## src/rtl/program_loader_if.sv

```systemverilog
// Byte-stream and processor-side signals of the program loader, bundled
// so the loader and whatever hosts it share one declaration.
interface program_loader_if;
  logic [7:0]  rx_byte;
  logic        rx_valid;
  logic        rx_ready;
  logic [31:0] new_instruction;
  logic        word_valid;
  logic        add_into;
  logic        start_signal;
  logic        end_signal;
  logic        busy;
  logic        done;
  logic        error;
  logic [1:0]  err_code;
  logic [31:0] run_cycles;

  // Host side: feeds the byte stream, reports processor completion.
  modport master (
    output rx_byte, rx_valid, end_signal,
    input  rx_ready, new_instruction, word_valid, add_into, start_signal,
           busy, done, error, err_code, run_cycles
  );

  // Loader side.
  modport slave (
    input  rx_byte, rx_valid, end_signal,
    output rx_ready, new_instruction, word_valid, add_into, start_signal,
           busy, done, error, err_code, run_cycles
  );
endinterface

```

## src/rtl/program_loader.sv

```systemverilog
// Program loader: parses a 4-byte header (instruction and data word
// counts), assembles little-endian 32-bit words from a byte stream and
// strobes them to the processor, then starts it and times the run.
module program_loader #(
  parameter int MAX_INSTR = 1024,
  parameter int MAX_DATA  = 1024,
  parameter int TIMEOUT   = 100000
) (
  input logic             clk,
  input logic             reset,
  program_loader_if.slave bus
);

  localparam logic [2:0] HDR   = 3'd0;
  localparam logic [2:0] INSTR = 3'd1;
  localparam logic [2:0] DATA  = 3'd2;
  localparam logic [2:0] START = 3'd3;
  localparam logic [2:0] RUN   = 3'd4;
  localparam logic [2:0] DONE  = 3'd5;
  localparam logic [2:0] ERR   = 3'd6;

  localparam logic [31:0] MAX_I     = 32'(MAX_INSTR);
  localparam logic [31:0] MAX_D     = 32'(MAX_DATA);
  localparam logic [31:0] TIMEOUT_W = 32'(TIMEOUT);

  logic [2:0]  state;
  logic [1:0]  byte_cnt;     // byte position within header or word
  logic [15:0] word_cnt;     // words strobed in the current section
  logic [15:0] ni;
  logic [15:0] nd;
  logic [23:0] word_buf;     // first three bytes of the word in flight
  logic [31:0] new_instruction;
  logic        word_valid;
  logic        add_into;
  logic [1:0]  err_code;
  logic [31:0] run_cycles;

  logic        loading;
  logic        rx_ready;
  logic        accept;
  logic        word_done;
  logic [15:0] hdr_nd;

  // Bytes are taken only while loading, and never in a strobe cycle so the
  // section bookkeeping for the strobed word settles first.
  assign loading   = (state == HDR) || (state == INSTR) || (state == DATA);
  assign rx_ready  = loading && !word_valid;
  assign accept    = bus.rx_valid && rx_ready;
  assign word_done = accept && (state != HDR) && (byte_cnt == 2'd3);
  assign hdr_nd    = {bus.rx_byte, nd[7:0]};

  // Main sequencer: header parse, word assembly, section changes, run timing.
  // NOTE: every register here uses <= so all branches see pre-edge values;
  // a blocking assignment would let later statements read half-updated state.
  always_ff @(posedge clk) begin
    if (reset) begin
      state           <= HDR;
      byte_cnt        <= '0;
      word_cnt        <= '0;
      ni              <= '0;
      nd              <= '0;
      word_buf        <= '0;
      new_instruction <= '0;
      word_valid      <= 1'b0;
      add_into        <= 1'b0;
      err_code        <= '0;
      run_cycles      <= '0;
    end else begin
      word_valid <= 1'b0;
      if (accept) byte_cnt <= byte_cnt + 2'd1;

      if (accept && state != HDR) begin
        unique case (byte_cnt)
          2'd0:    word_buf[7:0]   <= bus.rx_byte;
          2'd1:    word_buf[15:8]  <= bus.rx_byte;
          2'd2:    word_buf[23:16] <= bus.rx_byte;
          default: begin
            new_instruction <= {bus.rx_byte, word_buf};
            word_valid      <= 1'b1;
          end
        endcase
      end

      case (state)
        HDR: if (accept) begin
          unique case (byte_cnt)
            2'd0:    ni[7:0]  <= bus.rx_byte;
            2'd1:    ni[15:8] <= bus.rx_byte;
            2'd2:    nd[7:0]  <= bus.rx_byte;
            default: begin
              nd[15:8] <= bus.rx_byte;
              if (32'(ni) > MAX_I || 32'(hdr_nd) > MAX_D) begin
                state    <= ERR;
                err_code <= 2'd1;
              end else if (ni != 16'd0) begin
                state <= INSTR;
              end else begin
                add_into <= 1'b1;
                state    <= (hdr_nd != 16'd0) ? DATA : START;
              end
            end
          endcase
        end
        // The processor writes the last instruction word on the edge that
        // ends its strobe; add_into flips on that same edge.
        INSTR: begin
          if (word_valid && word_cnt == ni) begin
            add_into <= 1'b1;
            word_cnt <= '0;
            state    <= (nd != 16'd0) ? DATA : START;
          end else if (word_done) begin
            word_cnt <= word_cnt + 16'd1;
          end
        end
        DATA: begin
          if (word_valid && word_cnt == nd) state <= START;
          else if (word_done) word_cnt <= word_cnt + 16'd1;
        end
        START: begin
          run_cycles <= '0;
          state      <= RUN;
        end
        RUN: begin
          if (bus.end_signal) begin
            state <= DONE;
          end else begin
            if (run_cycles != '1) run_cycles <= run_cycles + 32'd1;
            if (TIMEOUT != 0 && run_cycles + 32'd1 == TIMEOUT_W) begin
              state    <= ERR;
              err_code <= 2'd2;
            end
          end
        end
        default: ;  // DONE and ERR hold until reset
      endcase
    end
  end

  assign bus.rx_ready        = rx_ready;
  assign bus.new_instruction = new_instruction;
  assign bus.word_valid      = word_valid;
  assign bus.add_into        = add_into;
  assign bus.start_signal    = (state == START) || (state == RUN);
  assign bus.busy            = (state != DONE) && (state != ERR);
  assign bus.done            = (state == DONE);
  assign bus.error           = (state == ERR);
  assign bus.err_code        = err_code;
  assign bus.run_cycles      = run_cycles;

endmodule
```

## src/flat_wrapper.sv

```systemverilog
// flat-port wrapper written by rule: the top's interface ports become plain ports
module program_loader_flat 
#(
  parameter int MAX_INSTR = 1024,
  parameter int MAX_DATA  = 1024,
  parameter int TIMEOUT   = 100000
)
  (clk, reset, bus_rx_byte, bus_rx_valid, bus_end_signal, bus_rx_ready, bus_new_instruction, bus_word_valid, bus_add_into, bus_start_signal, bus_busy, bus_done, bus_error, bus_err_code, bus_run_cycles);
  program_loader_if bus_i ();
  input logic clk;
  input logic reset;
  input wire logic [$bits(bus_i.rx_byte)-1:0] bus_rx_byte;
  input wire logic [$bits(bus_i.rx_valid)-1:0] bus_rx_valid;
  input wire logic [$bits(bus_i.end_signal)-1:0] bus_end_signal;
  output wire logic [$bits(bus_i.rx_ready)-1:0] bus_rx_ready;
  output wire logic [$bits(bus_i.new_instruction)-1:0] bus_new_instruction;
  output wire logic [$bits(bus_i.word_valid)-1:0] bus_word_valid;
  output wire logic [$bits(bus_i.add_into)-1:0] bus_add_into;
  output wire logic [$bits(bus_i.start_signal)-1:0] bus_start_signal;
  output wire logic [$bits(bus_i.busy)-1:0] bus_busy;
  output wire logic [$bits(bus_i.done)-1:0] bus_done;
  output wire logic [$bits(bus_i.error)-1:0] bus_error;
  output wire logic [$bits(bus_i.err_code)-1:0] bus_err_code;
  output wire logic [$bits(bus_i.run_cycles)-1:0] bus_run_cycles;
  assign bus_i.rx_byte = bus_rx_byte;
  assign bus_i.rx_valid = bus_rx_valid;
  assign bus_i.end_signal = bus_end_signal;
  assign bus_rx_ready = bus_i.rx_ready;
  assign bus_new_instruction = bus_i.new_instruction;
  assign bus_word_valid = bus_i.word_valid;
  assign bus_add_into = bus_i.add_into;
  assign bus_start_signal = bus_i.start_signal;
  assign bus_busy = bus_i.busy;
  assign bus_done = bus_i.done;
  assign bus_error = bus_i.error;
  assign bus_err_code = bus_i.err_code;
  assign bus_run_cycles = bus_i.run_cycles;
  program_loader #(.MAX_INSTR(MAX_INSTR), .MAX_DATA(MAX_DATA), .TIMEOUT(TIMEOUT)) u_core (.clk(clk), .reset(reset), .bus(bus_i));
endmodule
```

## config.mk

```make
export PLATFORM = ihp-sg13g2
export DESIGN_NAME = program_loader_flat
export DESIGN_NICKNAME = d
export VERILOG_FILES = /design/src/rtl/program_loader_if.sv /design/src/rtl/program_loader.sv /design/src/flat_wrapper.sv
export SDC_FILE = /design/constraint.sdc
export NUM_CORES = 1
export LEC_CHECK = 0
export BUFFER_PORTS_ARGS = -buffer_cell sg13g2_buf_4
export CAP_MARGIN = 25
export CORE_ASPECT_RATIO = 1.4
export CORE_MARGIN = 24
export CORE_UTILIZATION = 50
export CTS_BUF_LIST = sg13g2_buf_4 sg13g2_buf_8
export CTS_CLUSTER_SIZE = 6
export DETAILED_ROUTE_END_ITERATION = 8
export PLACE_DENSITY_LB_ADDON = 0.2
export SYNTH_ARGS = -nofsm -noshare
export SYNTH_HDL_FRONTEND = slang
export SYNTH_SLANG_ARGS = --single-unit
```

## constraint.sdc

```tcl
create_clock -name clk -period 2 [get_ports clk]
set_clock_uncertainty 0.05 [all_clocks]
set_input_delay 0 -clock clk [delete_from_list [all_inputs] [get_ports clk]]
set_output_delay 0 -clock clk [all_outputs]
set_load 0.1 [all_outputs]
```

==> impl_metrics.toml <==
[grt]
grt_pass1_wl_um = 46520
grt_max_degree = 17
overflow = 0
grt_usage_pct = 8.582
antenna_found_initial = 0
grt_pass1_vias = 6873

[finish]
antenna_cells = 0
fill_cells = 1415
nets = 1195
area_growth_pct = 25.58
drive_above_1_share_pct = 12.04
multi_input_area_um2 = 6209
seq_area_um2 = 7103

[die]
dieHeight_um = 246.9
die_w_um = 190.1
fp-row-count = 51
start_util_pct = 51.74
io_pins = 85
dieArea_um2 = 46920
taps = 0
coreArea_um2 = 27300

[critical_path]
ff2ff_path_depth = 10
worst-path-buf-inv = 4
crit_cells = 10
slowest_stage = "nand4_1"
regToRegEndpoint = "u_core.bus.run_cycles[15]$_SDFFE_PP0P_"
cp-end-kind = "register"
critPathRequiredTime_ns = 2.13
ff2ff_setup_slack_ns = 0.12
crit_chain = "nand4_1, nor4_2, nand4_1, buf_1, a22oi_1, buf_2, buf_2, buf_1, o21ai_1, a21oi_1"
max_stage_delay_ns = 0.26
rr_startpoint = "u_core.bus.run_cycles[20]$_SDFFE_PP0P_"
crit_type = "reg2reg"
cpLargestDelayFamily = "simple AND/OR/NAND/NOR gates"
crit_path_start_kind = "register"
cp.arrival_ns = 2.00
worstPathMaxFanout = 8

[clock_network]
cts_buffers = 49
cts_buffer_depth = 3
clkLatencyLatePin_ns = 0.30
path_clk_slew_ns = 0.03
cts-root-buf = "buf_8"
htreeDepth = 5
cts_tree = "built"
clock-sinks = 145

[yosys]
synth_area_um2 = 14130
synth_cell_types = 34
synth.avg_cell_area_um2 = 16.00
synthMuxAreaShare_pct = 3.340
syn_inst = 883
ys_ff_latch = 145
synth_area_leader_cell = "dfrbpq_1"
synth_top_area_share_pct = 50.29
synth_simple_gate_area_share_pct = 24.55
synth_area_leaders = "dfrbpq_1, a21oi_1, nand2_1"
ys.flop_type = "dfrbpq_1"
synth_comb_area_leader = "simple AND/OR/NAND/NOR gates"
synth_xor_area_share_pct = 5.446
yosys_warnings = 1
synth_compound_gate_area_share_pct = 10.49
ys_seq_area_share_pct = 50.29

[route]
drt_iter0_drc = 445
via_per_inst = 5.808
num_vias = 6946
drc = 0
ant_nets = 0
wl_per_cell_um = 25.06
drt_wl_total_um = 29970
firstDrtPassIters = 5

[sta]
setup_viol = 0
period_needed_ns = 1.876
fmax_ghz = 0.5330
fin_crit_sh_pct = 93.81
rsz0062_at_grt = "no"
hold_viol_final = 0
relSlewSlack_pct = 82.21
worst_pin_slew_ns = 0.4461
hold_ws_ns = 0.02310
fin_tns_setup_ns = 0
slew_viol_final = 0
drv_fanout = 1

[job]
cap_violations = 0

[hold_path]
worstHoldStart = "bus_rx_byte[1]"
hold_depth = 4
holdPathEnd = "u_core.bus.new_instruction[25]$_SDFFE_PP0P_"
min_path_type = "in2reg"

[outcome]
violations = "max-fanout violations"
status = "complete, but fails checks"

[pwr]
ir_drop_mv = 9.272
p_leak_uw = 0.6863
p_per_area_nw_per_um2 = 411.4

[placement]
portBuffers = 84
hpwl_um = 23120
gp_congestion = 0.5165
-- power breakdown --
part	internal (uW)	total [uW]	switching [uW]
Clock	1810	2780	965
Combinational	189	459	270
Sequential	4020	4060	40.7
-- tightest hold or removal path: stages --
cell	delay (ns)
buf_4	0.06
buf_1	0.16
nand2_1	0.06
a21oi_1	0.05
-- cell usage after synthesis, types with 5 or more instances --
cell type	instances
dfrbpq_1	145
nand2_1	129
a21oi_1	115
nor2_1	61
buf_1	60
and2_1	37
o21ai_1	35
nand4_1	30
xnor2_1	29
nand2b_1	28
nand3_1	28
inv_1	26
mux2_1	26
xor2_1	24
nor3_1	20
nor4_1	20
buf_2	11
and4_1	8
nand3b_1	8
and3_1	7
or2_1	6
a22oi_1	5
buf_8	5
-- per-layer routing --
layer / vias up / wire (um) / part of all wire [%] / track usage [%]
Metal5: - / 16 / 0.053 / 0
Metal2: 3156 / 16160 / 54 / 22.82
Metal4: 3 / 1387 / 4.6 / 0.3385
Metal1: 3584 / - / - / -
Metal3: 203 / 12410 / 41 / 12.34
-- area by class of cell --
| type | count | area share (%) |
|---|---|---|
| clock buffer | 49 | 6.516 |
| clock inverter | 15 | 0.4603 |
| inverter | 26 | 0.7979 |
| multi-input combinational | 633 | 35.00 |
| sequential | 145 | 40.05 |
| tie | 145 | 5.933 |
| timing repair buffer | 183 | 11.24 |
-- repair_timing --
action	CTS	global route
hold buffers	4	0
setup buffers	0	8
hold endpoints to repair	22	0
gates resized for setup	0	1
endpoints found under the setup margin	0	6
-- how the worst max path moves through the flow --
stage | slack, ns | from | endpoint
final | 0.12 | u_core.bus.run_cycles[20]$_SDFFE_PP0P_ | u_core.bus.run_cycles[15]$_SDFFE_PP0P_
after global routing | 0.04 | u_core.bus.run_cycles[20]$_SDFFE_PP0P_ | u_core.bus.run_cycles[15]$_SDFFE_PP0P_
after CTS | 0.1 | u_core.bus.run_cycles[20]$_SDFFE_PP0P_ | u_core.bus.run_cycles[15]$_SDFFE_PP0P_
after detailed placement | 0.11 | u_core.bus.run_cycles[20]$_SDFFE_PP0P_ | u_core.bus.run_cycles[15]$_SDFFE_PP0P_
after global placement | 0.19 | u_core.bus.run_cycles[20]$_SDFFE_PP0P_ | u_core.bus.run_cycles[15]$_SDFFE_PP0P_
after floorplan | 0.05 | u_core.bus.run_cycles[0]$_SDFFE_PP0P_ | u_core.bus.err_code[1]$_SDFFE_PP0P_
-- cell families (layout without fill, tap and decap cells) --
logic type      Yosys count  count (layout)
simple gates            394             394
compound gates          160             160
flops                   145             145
buf+inv                 104             273
xor+xnor                 53              53
mux                      26              26
other cells               1             145
-- flip-flops by register name, summed over array words and instances, names as in the netlist --
register / flops
u_core.bus.run_cycles: 32
u_core.bus.add_into: 1
u_core.nd: 16
u_core.state: 3
u_core.bus.new_instruction: 32
u_core.bus.err_code: 2
u_core.byte_cnt: 2
u_core.word_cnt: 16
u_core.word_buf: 24
u_core.ni: 16
u_core.bus.word_valid: 1
-- cell usage in the layout (no fill, tap or decap), types with 3 or more instances in the layout --
cell	count
or2_1	6
a21o_1	3
and3_1	7
and2_1	37
and4_1	8
mux2_1	26
nor3_1	19
a22oi_1	5
dlygate4sd3_1	4
buf_4	86
xor2_1	24
tiehi	145
nand3b_1	8
inv_1	41
nand2_1	129
nand4_1	30
xnor2_1	29
nor2_1	61
buf_1	90
nor2b_1	3
o21ai_1	35
nor4_1	19
buf_2	3
nand2b_1	28
or4_1	3
buf_8	49
dfrbpq_1	145
a21oi_1	115
nand3_1	28
-- through the flow --
step	setup slack, ns	cell area, um2	total power, uW	cells	utilization, %
floorplan	0.05117	15180	4419	1027	-
global placement	0.1851	16360	4531	1120	59.93
detailed placement	0.1135	16360	4536	1120	59.93
CTS	0.09797	17660	7304	1188	64.70
global route	0.04316	17740	7505	1196	64.98
finish	0.1238	17740	7297	1196	64.98
Note: power is estimated with default switching activity, not from simulation.
